<file path="src/rtl/led_pattern_scheduler_if.sv">
// ---------------------------------------------------------------------------
// led_pattern_scheduler_if
// Request/grant/LED bundle between status requesters and the LED scheduler.
//   req_valid   [NUM_REQ]      per-requester request level
//   req_pattern [2*NUM_REQ]    pattern of requester i at [2i+1:2i]
//   led                        LED drive, active high
//   grant_valid                an owner is granted
//   grant_id    [$clog2(N)]    current owner index
//   tick                       one-cycle pattern tick strobe
// master: requester side (drives requests), slave: scheduler side.
// ---------------------------------------------------------------------------
interface led_pattern_scheduler_if #(
   parameter int NUM_REQ = 4
);
   logic [NUM_REQ-1:0]         req_valid;
   logic [2*NUM_REQ-1:0]       req_pattern;
   logic                       led;
   logic                       grant_valid;
   logic [$clog2(NUM_REQ)-1:0] grant_id;
   logic                       tick;

   modport master (
      output req_valid, req_pattern,
      input  led, grant_valid, grant_id, tick
   );

   modport slave (
      input  req_valid, req_pattern,
      output led, grant_valid, grant_id, tick
   );
endinterface

</file>
<file path="src/rtl/led_pattern_scheduler.sv">
// ---------------------------------------------------------------------------
// led_pattern_scheduler
// Shares one LED between NUM_REQ requesters. Fixed priority (index 0 wins),
// a new grant is held MIN_HOLD_TICKS pattern ticks before it can be released
// or replaced by a lower-priority requester; higher priority always preempts.
// The owner's 2-bit pattern (off/solid/slow/fast) is rendered from a shared
// tick every TICK_DIVIDER clocks.
// Ports:
//   clk   system clock
//   rstn  synchronous active-low reset
//   bus   slave side of led_pattern_scheduler_if (requests in, LED/grant out)
// ---------------------------------------------------------------------------
module led_pattern_scheduler #(
   parameter int NUM_REQ        = 4,
   parameter int TICK_DIVIDER   = 10500000,
   parameter int MIN_HOLD_TICKS = 8
) (
   input logic                    clk,
   input logic                    rstn,
   led_pattern_scheduler_if.slave bus
);
   localparam int ID_W = $clog2(NUM_REQ);
   localparam int TC_W = $clog2(TICK_DIVIDER);
   localparam int HC_W = $clog2(MIN_HOLD_TICKS + 1);

   typedef enum logic [1:0] {IDLE, HOLD, RUN} state_t;

   state_t            r_state;
   logic [TC_W-1:0]   r_tick_cnt;
   logic [2:0]        r_phase;
   logic [HC_W-1:0]   r_hold_cnt;
   logic [1:0]        r_pat;
   logic [ID_W-1:0]   r_grant_id;
   logic              r_led;

   state_t            w_state_nxt;
   logic              w_tick;
   logic              w_any;
   logic [ID_W-1:0]   w_winner;
   logic              w_owner_req;
   logic              w_preempt;
   logic              w_new_grant;
   logic              w_track;
   logic              w_led_nxt;
   logic [1:0]        w_winner_pat;
   logic [1:0]        w_owner_pat;

   assign w_tick = (r_tick_cnt == TC_W'(TICK_DIVIDER - 1));

   // Lowest-index active request wins
   always_comb begin
      w_any    = 1'b0;
      w_winner = '0;
      for (int unsigned i = 0; i < NUM_REQ; i++) begin
         if (bus.req_valid[i] && !w_any) begin
            w_any    = 1'b1;
            w_winner = ID_W'(i);
         end
      end
   end

   assign w_owner_req  = bus.req_valid[r_grant_id];
   assign w_winner_pat = bus.req_pattern[{w_winner, 1'b0} +: 2];
   assign w_owner_pat  = bus.req_pattern[{r_grant_id, 1'b0} +: 2];
   assign w_preempt    = (r_state != IDLE) && w_any && (w_winner < r_grant_id);

   always_ff @(posedge clk) begin
      if (!rstn) r_state <= IDLE;
      else       r_state <= w_state_nxt;
   end

   // Preemption is checked before hold expiry so it wins a same-cycle tick
   always_comb begin
      w_state_nxt = r_state;
      w_new_grant = 1'b0;
      w_track     = 1'b0;
      case (r_state)
         IDLE: begin
            if (w_any) begin
               w_state_nxt = HOLD;
               w_new_grant = 1'b1;
            end
         end
         HOLD: begin
            if (w_preempt) begin
               w_new_grant = 1'b1;
            end else begin
               w_track = w_owner_req;
               if (w_tick && r_hold_cnt == HC_W'(MIN_HOLD_TICKS - 1))
                  w_state_nxt = RUN;
            end
         end
         RUN: begin
            if (w_preempt) begin
               w_state_nxt = HOLD;
               w_new_grant = 1'b1;
            end else if (w_owner_req) begin
               w_track = 1'b1;
            end else if (w_any) begin
               w_state_nxt = HOLD;
               w_new_grant = 1'b1;
            end else begin
               w_state_nxt = IDLE;
            end
         end
         default: w_state_nxt = IDLE;
      endcase
   end

   always_comb begin
      w_led_nxt = 1'b0;
      if (r_state != IDLE) begin
         case (r_pat)
            2'b01:   w_led_nxt = 1'b1;
            2'b10:   w_led_nxt = ~r_phase[2];
            2'b11:   w_led_nxt = ~r_phase[0];
            default: w_led_nxt = 1'b0;
         endcase
      end
   end

   always_ff @(posedge clk) begin
      if (!rstn) begin
         r_tick_cnt <= '0;
         r_phase    <= '0;
         r_hold_cnt <= '0;
         r_pat      <= '0;
         r_grant_id <= '0;
         r_led      <= 1'b0;
      end else begin
         r_tick_cnt <= w_tick ? '0 : r_tick_cnt + TC_W'(1);
         r_led      <= w_led_nxt;
         if (w_new_grant) begin
            r_grant_id <= w_winner;
            r_pat      <= w_winner_pat;
            r_phase    <= '0;
            r_hold_cnt <= '0;
         end else begin
            if (w_track) r_pat <= w_owner_pat;
            if (w_tick)  r_phase <= r_phase + 3'd1;
            // Saturating: counts only in HOLD, never wraps back into range
            if (w_tick && r_state == HOLD && r_hold_cnt != '1)
               r_hold_cnt <= r_hold_cnt + HC_W'(1);
         end
      end
   end

   assign bus.led         = r_led;
   assign bus.grant_valid = (r_state != IDLE);
   assign bus.grant_id    = r_grant_id;
   assign bus.tick        = w_tick;
endmodule

</file>
<file path="src/flat_wrapper.sv">
// flat-port wrapper written by rule: the top's interface ports become plain ports
module led_pattern_scheduler_flat 
#(
   parameter int NUM_REQ        = 4,
   parameter int TICK_DIVIDER   = 10500000,
   parameter int MIN_HOLD_TICKS = 8
)
  (clk, rstn, bus_req_valid, bus_req_pattern, bus_led, bus_grant_valid, bus_grant_id, bus_tick);
  led_pattern_scheduler_if #(.NUM_REQ(NUM_REQ)) bus_i ();
  input logic clk;
  input logic rstn;
  input wire logic [$bits(bus_i.req_valid)-1:0] bus_req_valid;
  input wire logic [$bits(bus_i.req_pattern)-1:0] bus_req_pattern;
  output wire logic [$bits(bus_i.led)-1:0] bus_led;
  output wire logic [$bits(bus_i.grant_valid)-1:0] bus_grant_valid;
  output wire logic [$bits(bus_i.grant_id)-1:0] bus_grant_id;
  output wire logic [$bits(bus_i.tick)-1:0] bus_tick;
  assign bus_i.req_valid = bus_req_valid;
  assign bus_i.req_pattern = bus_req_pattern;
  assign bus_led = bus_i.led;
  assign bus_grant_valid = bus_i.grant_valid;
  assign bus_grant_id = bus_i.grant_id;
  assign bus_tick = bus_i.tick;
  led_pattern_scheduler #(.NUM_REQ(NUM_REQ), .TICK_DIVIDER(TICK_DIVIDER), .MIN_HOLD_TICKS(MIN_HOLD_TICKS)) u_core (.clk(clk), .rstn(rstn), .bus(bus_i));
endmodule
</file>
<file path="config.mk">
export PLATFORM = ihp-sg13g2
export DESIGN_NAME = led_pattern_scheduler_flat
export DESIGN_NICKNAME = d
export VERILOG_FILES = /design/src/rtl/led_pattern_scheduler_if.sv /design/src/rtl/led_pattern_scheduler.sv /design/src/flat_wrapper.sv
export SDC_FILE = /design/constraint.sdc
export NUM_CORES = 1
export LEC_CHECK = 0
export BUFFER_PORTS_ARGS = -buffer_cell sg13g2_buf_2
export CAP_MARGIN = 20
export CELL_PAD_IN_SITES_DETAIL_PLACEMENT = 1
export CELL_PAD_IN_SITES_GLOBAL_PLACEMENT = 1
export CORE_MARGIN = 30
export CORE_UTILIZATION = 35
export CTS_BUF_LIST = sg13g2_buf_8
export DETAILED_ROUTE_END_ITERATION = 12
export PLACE_DENSITY_LB_ADDON = 0.2
export SETUP_SLACK_MARGIN = 0.02
export SYNTH_ARGS = -nofsm -noshare
export SYNTH_HDL_FRONTEND = slang
export SYNTH_SLANG_ARGS = --single-unit
</file>
<file path="constraint.sdc">
create_clock -name clk -period 1.4 [get_ports clk]
set_input_delay 0.07 -clock clk [delete_from_list [all_inputs] [get_ports clk]]
set_output_delay 0.07 -clock clk [all_outputs]
set_load 0.05 [all_outputs]
</file>
==> flow_summary.toml, run 1 <==
[routing]
firstDrtPassIters = 4
routed_wl_um = 6586
num_vias = 1639
drc = 0
wire_per_inst_um = 20.91
viasPerCell = 5.203
ant_nets = 0
initialDrtViolationCount = 38

[pwr]
p_int_mw = 2.051
ir_worst_vdd_mv = 3.413
clockPowerShare = 0.327
p_leak_nw = 391.7
power_frac_comb = 0.061
p_total_mw = 2.457
p_per_area_nw_per_um2 = 518.0
p_switching_mw = 0.4058
swShare = 0.1652
power_frac_seq = 0.612

[timing]
timing.fmax_mhz = 780.7
maxSlewHeadroom = 0.8989
rsz0062_at_grt = "no"
skew_ps = 5.120
finalHoldViolations = 0
maxSlewViolCount = 0
worst_pin_slew_ps = 253.5
finalCritPeriodShare = 0.9149
setup_viol = 0
tns_ps = 0
fin_crit_ps = 1281
drv_fanout = 0

[place]
place.gp.congestion = 0.5025
dpl.hpwl_um = 5130
io_buffers = 18

[synthesis]
synth.avg_cell_area_um2 = 17.42
ys_top_cells_by_area = "dfrbpq_1 47%, nor2_1 7.3%, xor2_1 5.5%"
ys_types = 32
ys.flop_type = "dfrbpq_1"
ys_seq_elements = 38
netlist_area_um2 = 3955
syn_inst = 227
yosys.area.top_type = "dfrbpq_1"
synth_seq_area_share = 0.4707
yosysWarnings = 1
netlist.area_leader.share = 0.4707

[critical_path]
crit_fanout = 5
cp_slowest_stage_delay_ps = 240
start_kind = "flop"
crit_required_ps = 1450
crit_chain = "and4_2 -> nand4_1 -> nor4_2 -> nand4_1 -> xor2_1 -> nor2_2"
cpMostUsedCell = "nand4_1"
cp.arrival_ps = 1330
path_class = "reg2reg"
critical_path.slowest_cell = "and4_2"
endpoint_kind = "flop"

[grt]
grt_max_degree = 9
grtUsageTotal = 0.03362
grt-ovfl-total = 0
antenna_found_initial = 0
grt_pass1_vias = 1812
grt_pass1_wl_um = 10840

[min_path]
hold_path_class = "in2reg"

[cells_and_area]
layout-drive-gt1-share = 0.1587
fin_nets = 324
syn_to_final_growth_pct = 19.91
post-route-util = 0.4244
diodes = 0

[clock_network]
clk_pin_slew_worst_paths_ps = 30
root_buffer = "buf_8"
clk_path_buf_depth = 2
cts_tree = "done"
ctsHoldBuffers = 0
numCtsBuffers = 9
clock_latency_ps = 170
cts_max_level = 3
clock_sinks = 38

[floorplan]
rows = 28
core_um2 = 11180
tapCellCount = 0
die_w_um = 166.3
initial_core_util = 0.3539
dieArea_um2 = 27660
boundaryPins = 19
die_y_um = 166.3

[flow_run]
drv_cap = 0

[run_status]
outcome = "finished, final reports clean"
==> flip-flops by register name, indices dropped and copies added, names as in the netlist <==
name / count
u_core.bus.grant_id: 2
u_core.r_phase: 3
u_core.bus.led: 1
u_core.r_state: 2
u_core.r_hold_cnt: 4
u_core.r_pat: 2
u_core.r_tick_cnt: 24
==> logic make-up (layout without fill, tap and decap cells) <==
group,after synthesis,count (layout),synth area share
AND/OR/NAND/NOR,116,116,0.2661
XOR/XNOR,27,27,0.09909
AO/OA/AOI/OAI,19,19,0.04997
other,1,38,0.001835
multiplexers,10,10,0.07110
buffers and inverters,16,67,0.04129
flip-flops,38,38,0.4707
==> critical path, delay by kind of cell, from the launching register on <==
kind | cells | cell delay, ps
and+or+nand+nor | 5 | 850
xor gates and xnor gates | 1 | 130
DFF | 1 | 190
==> cell usage in the layout, fill, tap and decap left out, types with 5 or more instances in the layout <==
| cell type | synthesis | layout |
|---|---|---|
| xnor2_1 | 12 | 12 |
| nand3_1 | 11 | 11 |
| buf_1 | 2 | 18 |
| nor2b_1 | 7 | 7 |
| nand4_1 | 5 | 5 |
| dfrbpq_1 | 38 | 34 |
| tiehi | 1 | 38 |
| nand2_1 | 18 | 16 |
| buf_8 | 3 | 9 |
| nand2b_1 | 6 | 6 |
| nor2_1 | 40 | 40 |
| xor2_1 | 15 | 15 |
| inv_1 | 9 | 16 |
| buf_2 | 0 | 22 |
| and2_1 | 8 | 7 |
| mux2_1 | 5 | 5 |
| a21oi_1 | 9 | 9 |
| mux4_1 | 5 | 5 |
==> routing by layer <==
| layer | track usage | routed length (µm) |
|---|---|---|
| Metal4 | 0 | 14 |
| Metal2 | 0.08348 | 3592 |
| Metal5 | 0 | 0 |
| Metal3 | 0.05419 | 2980 |
==> cells in the mapped netlist (5+ instances only) <==
master    number
mux4_1         5
nand3_1       11
and2_1         8
xnor2_1       12
nand2b_1       6
nor2_1        40
mux2_1         5
inv_1          9
nor2b_1        7
a21oi_1        9
dfrbpq_1      38
nand2_1       18
xor2_1        15
nand4_1        5
==> area by class of cell <==
class                      count  area, µm²
fill                         781       6434
inverter                       9      48.99
clock inverter                 7      38.10
sequential                    38       1869
timing repair buffer          42      359.3
clock buffer                   9      212.3
tie                           38      275.8
multi-input combinational    172       1940
==> metrics by stage <==
| step | hold slack (ps) | worst slack [ps] | instances | area (µm²) |
|---|---|---|---|---|
| 4_1_cts | 84.05 | 30.16 | 306 | 4656 |
| 2_1_floorplan | 276.9 | -120.8 | 264 | 4231 |
| 3_3_place_gp | 269.1 | 2.618 | 289 | 4391 |
| 3_5_place_dp | 268.8 | -11.06 | 289 | 4391 |
| 5_1_grt | 80.70 | 20.89 | 315 | 4743 |
| 6_report | 91.36 | 119.1 | 315 | 4743 |
==> power by group through the flow <==
stage          Sequential [mW]  Combinational [mW]  Clock [mW]
6_report                  1.50               0.151       0.803
5_1_grt                   1.50               0.169       0.874
4_1_cts                   1.50               0.146       0.825
3_5_place_dp              1.52               0.145           0
3_3_place_gp              1.52               0.145           0
2_1_floorplan             1.52               0.100           0
==> path summary, 6_finish.rpt <==
| check | startpoint | end | slack (ps) | cells past startpoint |
|---|---|---|---|---|
| min reg2reg | u_core.r_hold_cnt[3]$_SDFFE_PP0P_ | u_core.r_hold_cnt[3]$_SDFFE_PP0P_ | 320 | 2 |
| max | u_core.r_tick_cnt[3]$_SDFF_PP0_ | u_core.r_tick_cnt[23]$_SDFF_PP0_ | 120 | 6 |
| max reg2reg | u_core.r_tick_cnt[3]$_SDFF_PP0_ | u_core.r_tick_cnt[23]$_SDFF_PP0_ | 120 | 6 |
| min | rstn | u_core.bus.led$_SDFF_PN0_ | 90 | 3 |
==> what timing repair did <==
| action | in CTS | in global routing |
|---|---|---|
| setup buffers | 1 | 9 |
| setup endpoints to repair | 3 | 16 |
| pin swaps | 0 | 6 |
| resized for setup | 0 | 7 |
(Power assumes the default switching activity.)
==> inputs of run 2 (changes only) <==
- BUFFER_PORTS_ARGS: -buffer_cell sg13g2_buf_2 -> unset
- CORE_ASPECT_RATIO: unset -> 1.1
- CORE_UTILIZATION: 35 -> 52
- DONT_BUFFER_PORTS: unset -> 1
==> run 2 against run 1 <==
Effect of this change:
- worst setup slack got worse by 59 ps
- combinational power down 19%
- global-route usage up 0.83 points
- sequential power about the same
==> flow_summary.toml, run 2 (synthesis gave the netlist of run 1 again) <==
[run_status]
outcome = "finished, final reports clean"

[grt]
grt_pass1_wl_um = 10400
grt-ovfl-total = 0
use_metal4 = 0
grtUsageTotal = 0.04189
grt_max_degree = 9
grt_pass1_vias = 1657
top_usage_layer = "Metal2"
antenna_found_initial = 0
metal2_usage = 0.1138
grt_use_metal3 = 0.05874

[floorplan]
die_y_um = 151.5
tapCellCount = 0
rows = 24
die_w_um = 143.2
boundaryPins = 19
core_um2 = 7490
dieArea_um2 = 21680
initial_core_util = 0.5281

[cells_and_area]
regArea_um2 = 1865
syn_to_final_growth_pct = 15.96
fin_nets = 306
post-route-util = 0.6124
layout-drive-gt1-share = 0.09764
largest_registers = "u_core.r_tick_cnt: 24 flops, u_core.r_hold_cnt: 4 flops, u_core.r_phase: 3 flops"
multiInputGateArea_um2 = 1940
layout_common_cells = "40 x nor2_1, 38 x tiehi, 36 x dfrbpq_1, 18 x buf_1"
diodes = 0
final_common_cell = "nor2_1"
largest_reg_flops = 24
top_register = "u_core.r_tick_cnt"
nFillCells = 508

[clock_network]
clk_pin_slew_worst_paths_ps = 30
cts_tree = "done"
clock_latency_ps = 170
numCtsBuffers = 9
cts_max_level = 3
clock_sinks = 38
root_buffer = "buf_8"
clk_path_buf_depth = 2

[critical_path]
endpoint_kind = "flop"
r2r_end = "u_core.r_hold_cnt[2]$_SDFFE_PP0P_"
path_class = "reg2reg"
crit_chain = "and4_2 -> nand2_2 -> buf_1 -> nor4_2 -> and2_2 -> nand2b_1 -> a221oi_1"
start_kind = "flop"
r2r-start = "u_core.r_tick_cnt[3]$_SDFF_PP0_"
cp_slowest_stage_delay_ps = 240
cp.arrival_ps = 1360
r2r_cells = 7
reg2reg_setup_slack_ps = 60
crit_fanout = 8
worstSetupStartpoint = "u_core.r_tick_cnt[3]$_SDFF_PP0_"
critical_path.slowest_cell = "and4_2"
crit_required_ps = 1420
endpoint = "u_core.r_hold_cnt[2]$_SDFFE_PP0P_"

[pwr]
ir_worst_vdd_mv = 5.851
p_leak_nw = 169.2
p_per_area_nw_per_um2 = 527.7

[timing]
maxSlewHeadroom = 0.8819
rsz0062_at_grt = "no"
finalWorstSetupSlack_ps = 59.66
finalCritPeriodShare = 0.9574
setup_viol = 0
finalHoldViolations = 0
maxSlewViolCount = 0
worst_pin_slew_ps = 296.1
drv_fanout = 0
tns_ps = 0
skew_ps = 1.979
timing.fmax_mhz = 746.1
fin_crit_ps = 1340

[routing]
viasPerCell = 5.391
firstDrtPassIters = 4
initialDrtViolationCount = 101
routed_wl_um = 6485
wire_per_inst_um = 21.84
ant_nets = 0
num_vias = 1601
drc = 0

[place]
place.gp.congestion = 0.5126
dpl.hpwl_um = 5098
io_buffers = 0
pre_cts_slack_ps = 13.91

[flow_run]
drv_cap = 0

[min_path]
hold_path_class = "in2reg"
## run 2: worst min-delay path by stage
stage / cells past startpoint / to / startpoint / slack (ps)
after floorplan: 1 / u_core.r_tick_cnt[0]$_SDFF_PP0_ / u_core.r_tick_cnt[0]$_SDFF_PP0_ / 280
after global placement: 1 / u_core.bus.grant_id[0]$_SDFFE_PN0P_ / rstn / 160
after detailed placement: 1 / u_core.r_pat[1]$_SDFFE_PN0P_ / rstn / 170
after CTS: 2 / u_core.bus.led$_SDFF_PN0_ / rstn / 6
after global routing: 2 / u_core.bus.led$_SDFF_PN0_ / rstn / 3
final: 2 / u_core.bus.led$_SDFF_PN0_ / rstn / 4
## run 2: per-stage QoR
stage	hold slack [ps]	area [µm²]	power [mW]	std cells
floorplan	276.9	4231	1.621	264
global placement	164.2	4277	1.635	276
detailed placement	167.7	4277	1.638	276
CTS	5.799	4545	2.442	293
global route	3.255	4587	2.494	297
finish	3.789	4587	2.420	297
## run 2: metal layers
| metal | wire length [µm] | vias up |
|---|---|---|
| Metal5 | 0 | - |
| Metal3 | 2379 | 15 |
| Metal2 | 4018 | 684 |
| Metal4 | 87 | 0 |
| Metal1 | - | 902 |
## run 2: area by class of cell
class	count	share of cell area
multi-input cells	172	0.4229
inverters	9	0.01068
clock buffers	9	0.04628
tie cells	38	0.06013
repair buffers	24	0.04510
clock inverters	7	0.008307
flip-flops and latches	38	0.4066
## run 2: where the power goes
part / total (mW) / switching (mW) / internal, mW
clock: 0.792 / 0.305 / 0.487
sequential: 1.51 / 0.0135 / 1.49
combinational: 0.122 / 0.0645 / 0.0579
total: 2.42 / 0.383 / 2.04
## run 2: critical path, delay by kind of cell, from the launching register on
family	cells	cell delay [ps]
compound gates	1	130
flops	1	190
buf+inv	1	100
simple gates	5	780
## run 2: timing repair
| action | 4_1_cts | 5_1_grt |
|---|---|---|
| endpoints found under the hold margin | 5 | 0 |
| cloned | 0 | 0 |
| gates resized for setup | 1 | 3 |
| setup buffers | 0 | 4 |
| pin swaps | 0 | 4 |
| endpoints found under the setup margin | 1 | 18 |
| hold buffers | 1 | 0 |
==> inputs of run 3 (changes only) <==
==> constraint.sdc (replaced) <==
create_clock -name clk -period 1.4 [get_ports clk]
set_input_delay 0.28 -clock clk [delete_from_list [all_inputs] [get_ports clk]]
set_output_delay 0.28 -clock clk [all_outputs]
set_load 0.05 [all_outputs]
==> run 3 against run 2 <==
Effect of this change:
- global-route usage increased by 0.30 points
- first-iteration DRC count decreased by 12%
- clock-buffer cell count unchanged
- non-clock buffer count unchanged
- final cell count unchanged
- flip-flop and latch count unchanged
- clock power increased by 1%
- core utilization increased by 0.27 points
- sequential share of layout area about the same
- clock skew increased by 0.79 ps
- die area unchanged
- wire length increased by 3.6%
- critical endpoint is now bus_tick
- largest cell class unchanged
==> flow_summary.toml, run 3 (synthesis gave the netlist of run 1 again) <==
[run_status]
outcome = "finished, final reports clean"

[floorplan]
initial_core_util = 0.5281
rows = 24
die_w_um = 143.2
dieArea_um2 = 21680
die_y_um = 151.5
core_um2 = 7490
boundaryPins = 19
tapCellCount = 0

[timing]
drv_fanout = 0
finalHoldViolations = 0
maxSlewViolCount = 0
worst_pin_slew_ps = 293.0
fin_crit_ps = 1399
timing.fmax_mhz = 715.0
maxSlewHeadroom = 0.8831
rsz0062_at_grt = "yes"
skew_ps = 2.771
finalCritPeriodShare = 0.9990
setup_viol = 0
tns_ps = 0

[cells_and_area]
fin_nets = 306
layout-drive-gt1-share = 0.1347
design_area_um2 = 4607
top_register = "u_core.r_tick_cnt"
largest_reg_flops = 24
syn_to_final_growth_pct = 16.47
diodes = 0
largest_registers = "u_core.r_tick_cnt: 24 flops, u_core.r_hold_cnt: 4 flops, u_core.r_phase: 3 flops"
layout_common_cells = "40 x nor2_1, 38 x tiehi, 31 x dfrbpq_1, 16 x inv_1, 16 x buf_1"
nFillCells = 503
final_common_cell = "nor2_1"

[place]
dpl.hpwl_um = 5024
io_buffers = 0
place.gp.congestion = 0.5130
dpl_cell_area_um2 = 4228

[grt]
grt_pass1_vias = 1808
grt_pass1_wl_um = 10890
grtUsageTotal = 0.04487
antenna_found_initial = 0
grt_max_degree = 10
grt-ovfl-total = 0

[critical_path]
r2r_end = "u_core.r_hold_cnt[2]$_SDFFE_PP0P_"
worstSetupStartpoint = "u_core.r_tick_cnt[16]$_SDFF_PP0_"
cp.arrival_ps = 1120
r2r-start = "u_core.r_tick_cnt[16]$_SDFF_PP0_"
start_kind = "flop"
endpoint_kind = "primary output"
crit_fanout = 2
path_class = "reg2out"
reg2reg_setup_slack_ps = 50
r2r_cells = 7
crit_required_ps = 1120

[min_path]
worstHoldStart = "rstn"
hold_path_class = "in2reg"
hold_end = "u_core.r_pat[1]$_SDFFE_PN0P_"
holdPathStages = 1

[clock_network]
clk_pin_slew_worst_paths_ps = 30
clock_latency_ps = 170
root_buffer = "buf_8"
numCtsBuffers = 9
cts_tree = "done"
clock_sinks = 38
cts_max_level = 3
clk_path_buf_depth = 2

[pwr]
ir_worst_vdd_mv = 3.085
p_per_area_nw_per_um2 = 526.4
p_leak_nw = 168.5

[routing]
wire_per_inst_um = 22.62
routed_wl_um = 6719
drc = 0
ant_nets = 0
num_vias = 1625
firstDrtPassIters = 4
initialDrtViolationCount = 89
viasPerCell = 5.471

[flow_run]
drv_cap = 0
-- run 3: cell types whose count changed in the layout (fill, tap and decap cells not counted), sizes merged --
cell	previous run	this run
buf	32	33
dlygate4sd3	1	0
-- run 3: worst max path at each step --
stage / slack [ps] / to
6_report: 1 / bus_tick
5_1_grt: -70 / bus_tick
4_1_cts: -8 / bus_tick
3_5_place_dp: -20 / u_core.r_hold_cnt[2]$_SDFFE_PP0P_
3_3_place_gp: 10 / u_core.r_hold_cnt[1]$_SDFFE_PP0P_
2_1_floorplan: -120 / u_core.r_hold_cnt[1]$_SDFFE_PP0P_
-- run 3: critical path, cell delays in order, from the launching register on --
cell and delay, ps:
dfrbpq_2 190, nor4_2 160, nand4_1 130, buf_2 110
nor4_2 210, buf_8 150
-- run 3: metal layers --
metal	wire, µm	vias up	track usage
Metal1	-	900	-
Metal2	3792	719	0.1142
Metal3	2884	6	0.06919
Metal4	42	0	0
Metal5	0	-	0
-- run 3: cell type report --
cell class                      instances  area, µm²  share of cell area
Clock buffer                            9      212.3             0.04608
Tie cell                               38      275.8             0.05987
Multi-Input combinational cell        172       1954              0.4242
Inverter                                9      48.99             0.01063
Sequential cell                        38       1874              0.4069
Timing Repair Buffer                   24      203.2             0.04411
Clock inverter                          7      38.10            0.008271
-- run 3: metrics by stage --
step / worst slack (ps) / utilization / cells / hold slack [ps] / total power, mW
CTS: -8.204 / 0.6059 / 292 / 187.6 / 2.439
finish: 1.399 / 0.6151 / 297 / 192.3 / 2.425
global placement: 9.749 / 0.5644 / 272 / 319.9 / 1.631
detailed placement: -21.29 / 0.5644 / 272 / 318.0 / 1.633
global route: -70.39 / 0.6151 / 297 / 183.6 / 2.498
floorplan: -120.8 / - / 264 / 276.9 / 1.621
-- run 3: repair_timing --
action	4_1_cts	5_1_grt
gates resized for setup	6	13
endpoints found under the setup margin	8	30
pin swaps	3	11
hold buffers	0	0
setup buffers	4	6
-- run 3: report_power, final --
part | switching, mW | internal, mW
registers | 0.0147 | 1.49
clock network | 0.314 | 0.487
logic | 0.0616 | 0.0541
total | 0.390 | 2.03
